[config.mk]
export PLATFORM = asap7
export DESIGN_NAME = bcd_serial_sub
export DESIGN_NICKNAME = d
export VERILOG_FILES = /design/src/rtl/bcd_pkg.sv /design/src/rtl/bcd_digit_sub.sv /design/src/rtl/bcd_serial_sub.sv
export SDC_FILE = /design/constraint.sdc
export NUM_CORES = 1
export LEC_CHECK = 0
export ABC_CLOCK_PERIOD_IN_PS = 496
export BUFFER_PORTS_ARGS = -buffer_cell BUFx2_ASAP7_75t_R
export CORE_AREA = 1 1 10.9 13
export CORNER = TC
export CTS_BUF_LIST = BUFx8_ASAP7_75t_R
export CTS_CLUSTER_SIZE = 14
export DETAILED_ROUTE_END_ITERATION = 10
export DIE_AREA = 0 0 11.9 14
export HOLD_SLACK_MARGIN = 15.0
export SLEW_MARGIN = 0
export SYNTH_ARGS = -nofsm -noshare
export SYNTH_HDL_FRONTEND = slang
export SYNTH_SLANG_ARGS = --single-unit
[constraint.sdc]
# times in ps, capacitances in fF
create_clock -name clk -period 496 [get_ports clk]
set_clock_uncertainty 10 [all_clocks]
set_input_delay 99.2 -clock clk [delete_from_list [all_inputs] [get_ports clk]]
set_output_delay 99.2 -clock clk [all_outputs]
set_load 10 [all_outputs]
[src/rtl/bcd_pkg.sv]
// Shared definitions for the serial BCD subtractor: state encoding and BCD digit limits.
package bcd_pkg;

  typedef enum logic [1:0] {
    IDLE = 2'd0,
    RUN  = 2'd1,
    DONE = 2'd2
  } state_t;

  localparam int         BCD_RADIX = 10;
  localparam logic [3:0] BCD_MAX   = 4'd9;

  function automatic logic bcd_invalid(input logic [3:0] dig);
    return dig > BCD_MAX;
  endfunction

endpackage

[src/rtl/bcd_digit_sub.sv]
// Single BCD digit subtractor: d = a - b - bin with ten's-complement correction on borrow.
module bcd_digit_sub
  import bcd_pkg::*;
(
  input  logic [3:0] a,
  input  logic [3:0] b,
  input  logic       bin,
  output logic [3:0] d,
  output logic       bout,
  output logic       err
);

  logic [5:0] t;

  always_comb begin
    t    = {2'b00, a} - {2'b00, b} - {5'b0_0000, bin};
    bout = t[5];
    // Negative raw difference: fold back into 0..9 by adding the radix.
    d    = t[5] ? 4'(t + 6'(BCD_RADIX)) : t[3:0];
    err  = bcd_invalid(a) | bcd_invalid(b);
  end

endmodule

[src/rtl/bcd_serial_sub.sv]
// Digit-serial BCD subtractor, LSD first: one shared digit slice, start/busy/done handshake.
//   state | meaning
//   IDLE  | waiting for start; results held
//   RUN   | one digit per cycle, idx 0..DIGITS-1
//   DONE  | done pulse; d/bout/err valid
module bcd_serial_sub
  import bcd_pkg::*;
#(
  parameter int DIGITS = 4
) (
  input  logic                  clk,
  input  logic                  rst_n,
  input  logic                  start,
  input  logic [4*DIGITS-1:0]   a,
  input  logic [4*DIGITS-1:0]   b,
  input  logic                  bin,
  output logic                  busy,
  output logic                  done,
  output logic [4*DIGITS-1:0]   d,
  output logic                  bout,
  output logic                  err
);

  localparam int W  = 4 * DIGITS;
  localparam int IW = (DIGITS > 1) ? $clog2(DIGITS) : 1;
  localparam logic [IW-1:0] LAST = IW'(DIGITS - 1);

  state_t        state_q, state_d;
  logic [IW-1:0] idx_q, idx_d;
  logic [W-1:0]  a_q, a_d, b_q, b_d, d_q, d_d;
  logic          brw_q, brw_d;
  logic          bout_q, bout_d;
  logic          err_q, err_d;

  logic [3:0]    dig_a, dig_b, dig_d;
  logic          dig_bout, dig_err;
  logic          in_err;

  bcd_digit_sub u_digit (
    .a    (dig_a),
    .b    (dig_b),
    .bin  (brw_q),
    .d    (dig_d),
    .bout (dig_bout),
    .err  (dig_err)
  );

  always_comb begin
    dig_a  = 4'h0;
    dig_b  = 4'h0;
    in_err = 1'b0;
    for (int i = 0; i < DIGITS; i++) begin
      if (idx_q == IW'(i)) begin
        dig_a = a_q[4*i +: 4];
        dig_b = b_q[4*i +: 4];
      end
      in_err = in_err | bcd_invalid(a[4*i +: 4]) | bcd_invalid(b[4*i +: 4]);
    end
  end

  always_comb begin
    state_d = state_q;
    idx_d   = idx_q;
    a_d     = a_q;
    b_d     = b_q;
    d_d     = d_q;
    brw_d   = brw_q;
    bout_d  = bout_q;
    err_d   = err_q;
    case (state_q)
      IDLE: begin
        if (start) begin
          a_d     = a;
          b_d     = b;
          brw_d   = bin;
          d_d     = '0;
          bout_d  = 1'b0;
          err_d   = in_err;
          idx_d   = '0;
          state_d = RUN;
        end
      end
      RUN: begin
        for (int i = 0; i < DIGITS; i++) begin
          if (idx_q == IW'(i)) d_d[4*i +: 4] = dig_d;
        end
        brw_d = dig_bout;
        err_d = err_q | dig_err;
        if (idx_q == LAST) begin
          bout_d  = dig_bout;
          state_d = DONE;
        end else begin
          idx_d = idx_q + 1'b1;
        end
      end
      DONE:    state_d = IDLE;
      default: state_d = IDLE;
    endcase
  end

  always_ff @(posedge clk or negedge rst_n) begin
    if (!rst_n) begin
      state_q <= IDLE;
      idx_q   <= '0;
      a_q     <= '0;
      b_q     <= '0;
      d_q     <= '0;
      brw_q   <= 1'b0;
      bout_q  <= 1'b0;
      err_q   <= 1'b0;
    end else begin
      state_q <= state_d;
      idx_q   <= idx_d;
      a_q     <= a_d;
      b_q     <= b_d;
      d_q     <= d_d;
      brw_q   <= brw_d;
      bout_q  <= bout_d;
      err_q   <= err_d;
    end
  end

  assign busy = (state_q != IDLE);
  assign done = (state_q == DONE);
  assign d    = d_q;
  assign bout = bout_q;
  assign err  = err_q;

endmodule

# Word-level counts from Yosys, hierarchy flattened
# Index checks and enable logic that the tools add are counted.
# Widths: inputs -> output; s select.
word_totals:
  reg_bits: 55
  out_inout_bits: 20
classes:
  n_addsub: 4
  magnitude_cmp: 10
  eq_ne: 11
  n_mux: 28
  n_bitwise: 9
  reduce_logical: 12
ops:
  columns: ["operator", "count"]
  rows:
  - ["$mux 4", 13]
  - ["$gt 4x4->1 const B", 10]
  - ["$pmux 16 s2", 1]
  - ["$mux 16", 1]
  - ["$reduce_and 3->1", 5]
  - ["$ne 2x2->1 const B", 6]
  - ["$or 1x1->1", 9]
  - ["$mux 2", 4]
  - ["$pmux 2 s2", 2]
  - ["$eq 2x2->1 const B", 3]
  - ["$pmux 1 s2", 3]
  - ["$reduce_and 2->1", 3]
  - ["$sub 6x1->6", 1]
  - ["$sub 4x4->5", 1]
  - ["$add 4x4->4 const B", 1]
  - ["$eq 2x1->1 const B", 2]
  - ["$logic_not 2->1", 2]
  - ["$mux 1", 4]
  - ["$reduce_bool 2->1", 2]
  - ["$add 2x1->2 const B", 1]

# Depth between registers and ports, before layout
# Gate-level depths: netlist of the first run.
depth:
  word_depth: 11
  mapped_depth: 14

# Hierarchy
# A second synthesis of the first run with hierarchy kept.
hier_totals:
  cells_unflattened: 327
  area_unflattened_um2: 45.708
by_module_without_submodules:
  columns: ["mod", "n_inst", "cells_per_inst", "area_per_inst_um2"]
  rows:
  - ["bcd_serial_sub", 1, 285, 41.116]
  - ["bcd_digit_sub", 1, 42, 4.593]

# Least setup slack after synthesis of the first run
# OpenSTA, ideal clock, no wires.
synth_path:
  path_type: "reg2reg"
  from: "register idx_q[0]"
  to: "register d_q[11], in the netlist d[11]"
  setup_ps: 23.4
  arrival_time_ps: 493.3
  required_ps: 462.6
  path_slack_ps: -30.8
  stages_incl_launch_ff: 15
  n_path_buf: 1
  path_cell_list: "DFFASRHQNx1 > BUFx6f > AND2x4 > AO211x2 > OA211x2 > MAJx2 > AOI21x1 > AO21x1 > FAx1 > INVx1 > NAND2x1 > OR4x1 > OA31x2 > AND4x2 > AO32x1"
synth_between:
  elab_chain_cells: 11
  word_cells_on_any_way: 20
synth_lines:
  columns: ["item", "line", "text"]
  rows:
  - ["from (decl)", "bcd_serial_sub.sv:29", "logic [IW-1:0] idx_q, idx_d;"]
  - ["from (signal assigned)", "bcd_serial_sub.sv:113", "idx_q <= idx_d;"]
  - ["$logic_not 2->1", "bcd_serial_sub.sv:53", "if (idx_q == IW'(i)) begin"]
  - ["$mux 4 (4 in series)", "bcd_serial_sub.sv:53", null]
  - ["$sub 4x4->5", "bcd_digit_sub.sv:16", "t = {2'b00, a} - {2'b00, b} - {5'b0_0000, bin};"]
  - ["$sub 6x1->6", "bcd_digit_sub.sv:16", null]
  - ["$add 4x4->4", "bcd_digit_sub.sv:19", "d = t[5] ? 4'(t + 6'(BCD_RADIX)) : t[3:0];"]
  - ["$mux 4", "bcd_digit_sub.sv:19", null]
  - ["$mux 4", "bcd_serial_sub.sv:85", "if (idx_q == IW'(i)) d_d[4*i +: 4] = dig_d;"]
  - ["$pmux 16 s2", "bcd_serial_sub.sv:70", "case (state_q)"]
  - ["to (signal assigned)", "bcd_serial_sub.sv:107", "d_q <= '0;"]
  - ["to (signal assigned)", "bcd_serial_sub.sv:116", "d_q <= d_d;"]
  - ["to (decl)", "bcd_serial_sub.sv:30", "logic [W-1:0] a_q, a_d, b_q, b_d, d_q, d_d;"]
# Several ways; a longest one is shown, not always the timed one. The select of a mux whose other input is x is not followed.
# A chain may end at the register's enable or synchronous reset.

# Final worst setup path of the first run
layout_path:
  from: "register idx_q[0]"
  to: "register d_q[15], in the netlist d[15]"
# Same word-level chain as after synthesis.

==> out/summary.json, run 1 <==
{
  "reg2reg_setup_slack_ps": -9,
  "vias_per_cell": 5.88,
  "ff2ff_path_depth": 14,
  "worst-path-max-fanout": 7,
  "worstSetupPathType": "flip-flop to flip-flop",
  "port_buffers": 55,
  "cts_root_buf": "BUFx8_ASAP7_75t_R",
  "hold_ws_ps": 56.0,
  "die_x_um": 11.9,
  "slew_limit_headroom_pct": 25.1,
  "m2Wirelength_um": 322,
  "cts_num_sinks": 55,
  "synthesis.yosys.warnings": 1,
  "route.top_layer_used": "M5",
  "place_worst_setup_slack_ps": -5.57,
  "tritoncts.num_buffers": 5,
  "first_global_vias": 2962,
  "post-dp-hpwl_um": 692,
  "routed-via-count": 3157,
  "placeable_core_region_um2": 117,
  "regToRegStartpoint": "idx_q[0]$_DFFE_PN0P_",
  "dr.pass1.iters": 4,
  "place_inst": 524,
  "stdcell_count": 537,
  "htree_num_levels": 2,
  "max_slew.worst_pin.slew_ps": 240,
  "fin_ws_ps": -9.10,
  "overflow": 0,
  "finish.utilization_pct": 48.9,
  "seq_area_frac_synth_pct": 46.0,
  "global_router_s_overall_resource_usage_pct": 6.56,
  "cp-start-kind": "flip-flop",
  "cts_hold_repair.buffers": 0,
  "min_path_type": "input port to flip-flop",
  "first_iter_violations": 74,
  "die_y_um": 14,
  "fin_crit_sh_pct": 102,
  "drc": 0,
  "drv_cap": 0,
  "antenna_violating_nets_post_route": 0,
  "syn2layout_area_growth_pct": 25.9,
  "fp-row-count": 44,
  "tritoncts": "built",
  "final_layout_size_suffix_gt1_share_pct": 33.4,
  "start_util_pct": 38.8,
  "postSynthCellCount": 319,
  "run_status": "finished, violations left",
  "detailroute.wirelength.m3_um": 452,
  "diodes": 0,
  "ys_ff_latch": 55,
  "place.gp.congestion": 0.538,
  "avgSynthCellArea_um2": 0.142,
  "grt_start_max_net_pins": 66,
  "cts.clk_slew.worst_paths_ps": 22,
  "finalHoldViolCount": 0,
  "cp_data_required_time_ps": 518,
  "io_pins": 56,
  "rsz_0062_raised_after_global_routing": "true",
  "worst_setup_path_endpoint": "d[15]$_DFFE_PN0P_",
  "failing_checks": "setup timing",
  "wire_per_inst_um": 1.61,
  "totalWireLength_um": 867,
  "arrival_ps": 527,
  "endpoint_kind": "flip-flop",
  "timing_max_transition_violations_final": 0,
  "fmaxAchievable_mhz": 1980,
  "mappedNetlistArea_um2": 45.4,
  "period_minus_slack_ps": 505,
  "cts.path.max_buffers": 2,
  "die_area_um2": 167,
  "critPathLaunch": "idx_q[0]$_DFFE_PN0P_",
  "insertion_delay_ps": 51,
  "final_net_count": 486,
  "setup_viol_count_final": 4,
  "grt_first_pass_wirelength_um": 1380,
  "synthDistinctLibCells": 32,
  "m4_length_um": 70,
  "reg2reg_to": "d[15]$_DFFE_PN0P_"
}
==> logic make-up (layout without fill, tap and decap cells) <==
group | after synthesis | after routing | synth area share (%)
other | 1 | 55 | 0.0964
buffers and inverters | 54 | 130 | 6.30
and+or+nand+nor | 101 | 101 | 20.3
adders and majority gates | 3 | 3 | 1.19
AOI/OAI and AO/OA | 101 | 101 | 24.7
xor gates and xnor gates | 4 | 4 | 1.41
DFF | 55 | 55 | 46.0
==> worst max-delay path, cell delays in order, from the launching register on <==
cell and delay, ps:
DFFASRHQNx1_ASAP7_75t_R 72, BUFx6f_ASAP7_75t_R 29, AND2x4_ASAP7_75t_R 20, AO211x2_ASAP7_75t_R 23, OA211x2_ASAP7_75t_R 40, MAJx2_ASAP7_75t_R 32
AOI21x1_ASAP7_75t_R 13, AO21x1_ASAP7_75t_R 21, FAx1_ASAP7_75t_R 68, INVx1_ASAP7_75t_R 21, NAND2x1_ASAP7_75t_R 21, OR4x1_ASAP7_75t_R 22
OA31x2_ASAP7_75t_R 27, AND4x2_ASAP7_75t_R 38, AO32x1_ASAP7_75t_R 27
==> how the worst min path moves through the flow <==
stage                  startpoint                  end  slack [ps]  depth (start not counted)
6_report                    b[12]  b_q[12]$_DFFE_PN0P_          56                          2
5_1_grt                     b[12]  b_q[12]$_DFFE_PN0P_          54                          2
4_1_cts                      b[4]   b_q[4]$_DFFE_PN0P_          57                          2
3_5_place_dp    d[15]$_DFFE_PN0P_    d[15]$_DFFE_PN0P_          59                          2
3_3_place_gp    d[15]$_DFFE_PN0P_    d[15]$_DFFE_PN0P_          58                          2
2_1_floorplan  a_q[6]$_DFFE_PN0P_   a_q[6]$_DFFE_PN0P_          63                          2
==> registers in the layout (all words and copies together) (netlist names) <==
signal   count
a_q         16
b_q         16
d           16
idx_q        2
state_q      2
bout         1
brw_q        1
err          1
==> synth_stat cells, drive strengths merged <==
library cell	number	area share, %
DFFASRHQN	55	46
AO21	47	9.1
INV	40	3.9
NOR2	38	7.3
NAND2	17	3.3
BUF	14	2.4
OA21	13	2.9
OR2	13	2.5
OA211	12	3.1
AND2	10	2.2
AO22	10	2.9
AND3	9	1.7
OR3	6	1.2
AO211	5	2.6
AO32	5	1.3
OAI21	3	0.77
OR4	3	0.68
XNOR2	3	1.1
AOI211	2	0.77
AOI21	2	0.51
FA	2	0.90
NOR3	2	0.71
OR5	2	0.51
AND4	1	0.26
AO221	1	0.32
MAJ	1	0.29
OA31	1	0.48
TIEHI	1	0.096
XOR2	1	0.35
==> through the flow <==
step	area [um^2]	setup TNS, ps
2_1_floorplan	47.8	-112
3_3_place_gp	55.4	0
3_5_place_dp	55.4	-20.4
4_1_cts	56.8	-22.9
5_1_grt	57.1	-95.3
6_report	57.1	-34.1
==> placed cells by master (no fill, tap or decap) <==
master | synthesis | routed
OA211x2_ASAP7_75t_R | 12 | 12
BUFx2_ASAP7_75t_R | 13 | 56
FAx1_ASAP7_75t_R | 2 | 2
AND2x4_ASAP7_75t_R | 2 | 3
AO21x1_ASAP7_75t_R | 47 | 47
XOR2x2_ASAP7_75t_R | 1 | 1
AOI21x1_ASAP7_75t_R | 2 | 2
OAI21x1_ASAP7_75t_R | 3 | 3
NAND2x1_ASAP7_75t_R | 17 | 17
NOR2x1_ASAP7_75t_R | 38 | 38
AND4x2_ASAP7_75t_R | 1 | 1
AND2x2_ASAP7_75t_R | 8 | 7
TIEHIx1_ASAP7_75t_R | 1 | 55
INVx1_ASAP7_75t_R | 39 | 40
BUFx6f_ASAP7_75t_R | 1 | 3
OR2x2_ASAP7_75t_R | 13 | 13
OR4x1_ASAP7_75t_R | 3 | 3
AOI211x1_ASAP7_75t_R | 2 | 2
OR5x1_ASAP7_75t_R | 2 | 2
INVx3_ASAP7_75t_R | 0 | 2
AO32x1_ASAP7_75t_R | 5 | 5
DFFASRHQNx1_ASAP7_75t_R | 55 | 55
CKINVDCx5p33_ASAP7_75t_R | 0 | 1
OR3x1_ASAP7_75t_R | 6 | 6
OA31x2_ASAP7_75t_R | 1 | 1
NOR3x1_ASAP7_75t_R | 2 | 2
BUFx3_ASAP7_75t_R | 0 | 23
MAJx2_ASAP7_75t_R | 1 | 1
BUFx8_ASAP7_75t_R | 0 | 5
AND3x1_ASAP7_75t_R | 9 | 9
AO211x2_ASAP7_75t_R | 5 | 5
AO221x1_ASAP7_75t_R | 1 | 1
OA21x2_ASAP7_75t_R | 13 | 13
XNOR2x2_ASAP7_75t_R | 3 | 3
AO22x1_ASAP7_75t_R | 10 | 10
==> layout make-up <==
cell class,count,area (um^2)
multi-input combinational,209,21.7
tap,88,2.57
tie,55,2.41
timing repair buffer,82,6.53
clock inverter,3,0.437
clock buffer,5,0.875
inverter,40,1.78
fill,609,59.6
sequential,55,20.8
==> what timing repair did <==
action	in CTS	in global routing
resized for setup	0	1
pin swaps	1	7
cloned	0	1
setup buffers	1	3
setup endpoints to repair	4	4
==> per-layer routing <==
| layer | up-vias | GRT usage, % |
|---|---|---|
| M2 | 1720 | 13.7 |
| M4 | 22 | 2.43 |
| M3 | 140 | 13.8 |
| M7 | - | 0 |
| M6 | 0 | 0 |
| M5 | 0 | 1.91 |
| M1 | 1275 | - |
Power of run 1 is left out: the tool's default activity adds up to more than one toggle a clock period on the data nets, which glitch-free logic cannot reach.
==> inputs of run 2 (changes only) <==
--- a/config.mk
+++ b/config.mk
@@ -9,3 +9,3 @@
 export BUFFER_PORTS_ARGS = -buffer_cell BUFx2_ASAP7_75t_R
-export CORE_AREA = 1 1 10.9 13
+export CORE_AREA = 1 1 12.5 12.7
 export CORNER = TC
@@ -14,3 +14,3 @@
 export DETAILED_ROUTE_END_ITERATION = 10
-export DIE_AREA = 0 0 11.9 14
+export DIE_AREA = 0 0 13.5 13.7
 export HOLD_SLACK_MARGIN = 15.0
--- a/constraint.sdc
+++ b/constraint.sdc
@@ -5,2 +5,2 @@
 set_output_delay 99.2 -clock clk [all_outputs]
-set_load 10 [all_outputs]
+set_load 0.5 [all_outputs]
==> run 2 against run 1 <==
- the run now ends clean
- utilization decreased by 5.8 points
- wire length increased by 8.7%
- sequential cell count unchanged
- non-clock buffer count up 2
- worst setup slack gained 15 ps
- die area up 11%
- final area is 0.43% higher
- cell count unchanged
- register-to-register slack better by 15 ps
- first-iteration DRC count is 23% lower
- critical endpoint is now d[7]$_DFFE_PN0P_
- largest cell class unchanged
==> out/summary.json, run 2 (synthesis results as in run 1) <==
{
  "run_status": "complete, no violations",
  "syn2layout_area_growth_pct": 26.5,
  "cp-start-kind": "flip-flop",
  "worstSetupPathType": "flip-flop to flip-flop",
  "finalHoldViolCount": 0,
  "overflow": 0,
  "routed-via-count": 3276,
  "worst_setup_path_endpoint": "d[7]$_DFFE_PN0P_",
  "antenna_violating_nets_post_route": 0,
  "m2Wirelength_um": 372,
  "cts.path.max_buffers": 2,
  "die_area_um2": 185,
  "die_y_um": 13.7,
  "setup_viol_count_final": 0,
  "wire_per_inst_um": 1.75,
  "timing_max_transition_violations_final": 0,
  "cts_num_sinks": 55,
  "endpoint_kind": "flip-flop",
  "most-common-layout-cells": "BUFx2_ASAP7_75t_R, DFFASRHQNx1_ASAP7_75t_R, TIEHIx1_ASAP7_75t_R",
  "diodes": 0,
  "placeable_core_region_um2": 133,
  "global_router_s_overall_resource_usage_pct": 6.37,
  "die_x_um": 13.5,
  "place.gp.congestion": 0.559,
  "place_worst_setup_slack_ps": -10.6,
  "post-dp-hpwl_um": 738,
  "m4_length_um": 78,
  "tritoncts": "built",
  "worstPathCellList": "BUFx6f -> AND2x4 -> AO211x2 -> OA211x2 -> MAJx2 -> AOI21x1 -> AO21x1 -> FAx1 -> INVx1 -> NAND2x1 -> OR4x1 -> OA31x2 -> AND4x2 -> AO32x1",
  "detailroute.wirelength.m3_um": 462,
  "final_net_count": 488,
  "place_inst": 521,
  "fp-row-count": 43,
  "final_layout_size_suffix_gt1_share_pct": 34.1,
  "port_buffers": 55,
  "cts.clk_slew.worst_paths_ps": 21,
  "fin_ws_ps": 5.82,
  "stdcell_count": 537,
  "slew_limit_headroom_pct": 23.2,
  "period_minus_slack_ps": 490,
  "fmaxAchievable_mhz": 2040,
  "ff2ff_path_depth": 14,
  "totalWireLength_um": 942,
  "fin_crit_sh_pct": 98.8,
  "cts_root_buf": "BUFx8_ASAP7_75t_R",
  "crit_path_top_delay_cell": "DFFASRHQNx1_ASAP7_75t_R",
  "grt_first_pass_wirelength_um": 1490,
  "cp_slowest_stage_delay_ps": 72,
  "rsz_0062_raised_after_global_routing": "true",
  "critPathLaunch": "idx_q[0]$_DFFE_PN0P_",
  "max_slew.worst_pin.slew_ps": 246,
  "reg2reg_setup_slack_ps": 6,
  "start_util_pct": 34.1,
  "dr.pass1.iters": 2,
  "min_path_type": "input port to flip-flop",
  "io_pins": 56,
  "first_global_vias": 3070,
  "reg2reg_to": "d[7]$_DFFE_PN0P_",
  "htree_num_levels": 2,
  "first_iter_violations": 57,
  "regToRegStartpoint": "idx_q[0]$_DFFE_PN0P_",
  "insertion_delay_ps": 52,
  "tritoncts.num_buffers": 5,
  "arrival_ps": 514,
  "drc": 0,
  "mostFrequentLayoutCell": "BUFx2_ASAP7_75t_R",
  "vias_per_cell": 6.10,
  "worst-path-max-fanout": 9,
  "finish.utilization_pct": 43.2,
  "grt_start_max_net_pins": 56,
  "cp_data_required_time_ps": 520,
  "drv_cap": 0
}
run 2: cell count changes in the layout (fill, tap and decap cells not counted), sizes merged:
cell | before | now
BUF | 87 | 89
run 2: layer usage:
layer,track usage (%),vias to the layer above,part of all wire (%)
M1,-,1279,-
M2,14.2,1828,39
M3,12.5,143,49
M4,2.68,26,8.3
M5,1.94,0,3.0
M6,0,0,0
M7,0,-,0
run 2: final cells by class:
cell class,count,area [um^2]
clock buffer,5,0.875
clock inverter,3,0.496
fill,717,75.6
inverter,40,1.79
multi-input combinational,209,21.7
sequential,55,20.8
tap,86,2.51
tie,55,2.41
timing repair buffer,84,6.77
run 2: worst min-delay path by stage:
stage,start,endpoint,slack (ps),cells past startpoint
finish,a[8],a_q[8]$_DFFE_PN0P_,57,2
global route,a[8],a_q[8]$_DFFE_PN0P_,54,2
CTS,a[12],a_q[12]$_DFFE_PN0P_,56,2
detailed placement,d[15]$_DFFE_PN0P_,d[15]$_DFFE_PN0P_,58,2
global placement,d[11]$_DFFE_PN0P_,d[11]$_DFFE_PN0P_,59,2
floorplan,d[3]$_DFFE_PN0P_,d[3]$_DFFE_PN0P_,57,2
run 2: repair_timing:
item                                    in CTS  in global routing
endpoints found under the setup margin       4                  4
hold buffers                                 0                  0
pin swaps                                    1                  2
resized for setup                            1                  1
cloned                                       0                  1
setup buffers                                2                  5
run 2: through the flow:
step	hold WS [ps]	cell area, um^2	TNS [ps]
2_1_floorplan	57.2	47.8	-104
3_3_place_gp	58.8	55.3	-3.35
3_5_place_dp	58.2	55.3	-38.6
4_1_cts	56.0	56.8	0
5_1_grt	54.2	57.4	-27.6
6_report	56.8	57.4	0
run 2: critical path: cells and delay by family, from the launching register on:
family          cells  cell delay (ps)
buf+inv             2               51
fa+ha+maj           2               88
compound gates      6              147
flops               1               72
simple gates        4              103
Power of run 2 is left out for the same reason.
==> inputs of run 3 (changes only) <==
Settings changed: CORE_AREA 1 1 12.5 12.7 to 1 1 11.2 11.4, DIE_AREA 0 0 13.5 13.7 to 0 0 12.2 12.4, PLACE_DENSITY set to 0.68, TNS_END_PERCENT set to 30.
==> run 3 against run 2 <==
- the flow now finishes with violations (setup timing)
- die area down 18%
- critical path depth unchanged
- register-to-register slack worse by 11 ps
- worst hold slack worse by 1.3 ps
- worst setup slack worse by 11 ps
- sequential share of layout area up 0.51 points
- via count down 0.46%
- sequential cell count unchanged
- utilization up 11 points
- critical path type unchanged
- non-clock buffer count down 4
- wire length down 6.1%
- clock-buffer cell count unchanged
==> out/summary.json, run 3 (synthesis results as in run 1) <==
{
  "antenna_violating_nets_post_route": 0,
  "die_x_um": 12.2,
  "route.top_layer_used": "M5",
  "m4_length_um": 74,
  "grt_start_max_net_pins": 66,
  "dr.pass1.iters": 5,
  "grt_first_pass_wirelength_um": 1460,
  "regToRegStartpoint": "idx_q[0]$_DFFE_PN0P_",
  "placeable_core_region_um2": 104,
  "tritoncts": "built",
  "final_net_count": 484,
  "finalHoldViolCount": 0,
  "run_status": "finished, violations left",
  "mostFrequentLayoutCell": "BUFx2_ASAP7_75t_R",
  "vias_per_cell": 6.24,
  "place.gp.congestion": 0.524,
  "critical_path_s_top_delay_family": "compound AO/OA/AOI/OAI gates",
  "worstSetupPathType": "flip-flop to flip-flop",
  "first_global_vias": 3162,
  "detailroute.wirelength.m3_um": 456,
  "io_pins": 56,
  "crit_buf_inv": 2,
  "fmaxAchievable_mhz": 1990,
  "post-dp-hpwl_um": 685,
  "final_layout_size_suffix_gt1_share_pct": 33.3,
  "most-common-layout-cells": "BUFx2_ASAP7_75t_R, DFFASRHQNx1_ASAP7_75t_R, TIEHIx1_ASAP7_75t_R",
  "cp_data_required_time_ps": 520,
  "start_util_pct": 43.5,
  "syn2layout_area_growth_pct": 24.7,
  "m2Wirelength_um": 333,
  "die_area_um2": 151,
  "drv_cap": 0,
  "cts_num_sinks": 55,
  "drc": 0,
  "critPathLaunch": "idx_q[0]$_DFFE_PN0P_",
  "die_y_um": 12.4,
  "insertion_delay_ps": 52,
  "cts_root_buf": "BUFx8_ASAP7_75t_R",
  "fin_ws_ps": -5.31,
  "htree_num_levels": 2,
  "overflow": 0,
  "place_inst": 508,
  "timing_max_transition_violations_final": 0,
  "period_minus_slack_ps": 501,
  "port_buffers": 55,
  "failing_checks": "setup timing",
  "worstPathCellList": "BUFx6f -> AND2x4 -> AO211x2 -> OA211x2 -> MAJx2 -> AOI21x1 -> AO21x1 -> FAx1 -> INVx1 -> NAND2x1 -> OR4x1 -> OA31x2 -> AND4x2 -> AO32x1",
  "cts_hold_repair.buffers": 0,
  "cp-start-kind": "flip-flop",
  "cp_slowest_stage_delay_ps": 78,
  "hold_path_startpoint": "b[4]",
  "cts.clk_slew.worst_paths_ps": 23,
  "crit_path_top_delay_cell": "DFFASRHQNx1_ASAP7_75t_R",
  "cts.path.max_buffers": 2,
  "max_slew.worst_pin.slew_ps": 263,
  "rsz_0062_raised_after_global_routing": "true",
  "fp-row-count": 38,
  "diodes": 0,
  "min_path_type": "input port to flip-flop",
  "wire_per_inst_um": 1.69,
  "first_iter_violations": 80,
  "arrival_ps": 525,
  "global_router_s_overall_resource_usage_pct": 7.41,
  "setup_viol_count_final": 4,
  "totalWireLength_um": 885,
  "fin_crit_sh_pct": 101,
  "routed-via-count": 3261,
  "endpoint_kind": "flip-flop",
  "tritoncts.num_buffers": 5,
  "stdcell_count": 523,
  "worst-path-max-fanout": 5,
  "slew_limit_headroom_pct": 17.8
}
## run 3: layout make-up
class / instances / area [um^2]
Fill cell: 590 / 47.6
Tap cell: 76 / 2.22
Inverter: 40 / 1.76
Clock buffer: 5 / 0.875
Multi-Input combinational cell: 209 / 21.7
Tie cell: 55 / 2.41
Sequential cell: 55 / 20.8
Clock inverter: 3 / 0.496
Timing Repair Buffer: 80 / 6.30
## run 3: path summary, 6_finish.rpt
check,to,slack [ps],depth (start not counted)
setup / recovery,d[3]$_DFFE_PN0P_,-5,14
hold / removal,b_q[4]$_DFFE_PN0P_,56,2
setup reg to reg,d[3]$_DFFE_PN0P_,-5,14
hold reg to reg,d[11]$_DFFE_PN0P_,58,2
max in group asynchronous,state_q[0]$_DFFE_PN0P_,338,1
min in group asynchronous,d[14]$_DFFE_PN0P_,77,1
## run 3: metrics by stage
step | TNS (ps) | worst slack (ps) | util (%) | area [um^2] | hold WS [ps]
global placement | -14.9 | -3.88 | 52.4 | 54.6 | 58.5
global route | -96.4 | -21.8 | 54.3 | 56.6 | 54.7
CTS | -34.4 | -9.15 | 54.1 | 56.4 | 56.7
finish | -19.4 | -5.31 | 54.3 | 56.6 | 55.5
floorplan | -104 | -26.0 | - | 47.8 | 57.2
detailed placement | -56.7 | -15.0 | 52.4 | 54.6 | 59.0
## run 3: what timing repair did
action / in CTS / in global routing
gates resized for setup: 1 / 0
pin swaps: 2 / 1
setup buffers: 3 / 2
cloned: 2 / 0
endpoints found under the setup margin: 4 / 8
## run 3: routing by layer
metal	GRT usage, %	vias to the layer above
M2	16.0	1807
M1	-	1271
M3	16.0	162
M5	1.55	0
M6	0	0
M4	2.39	21
M7	0	-
Power of run 3 is left out for the same reason.
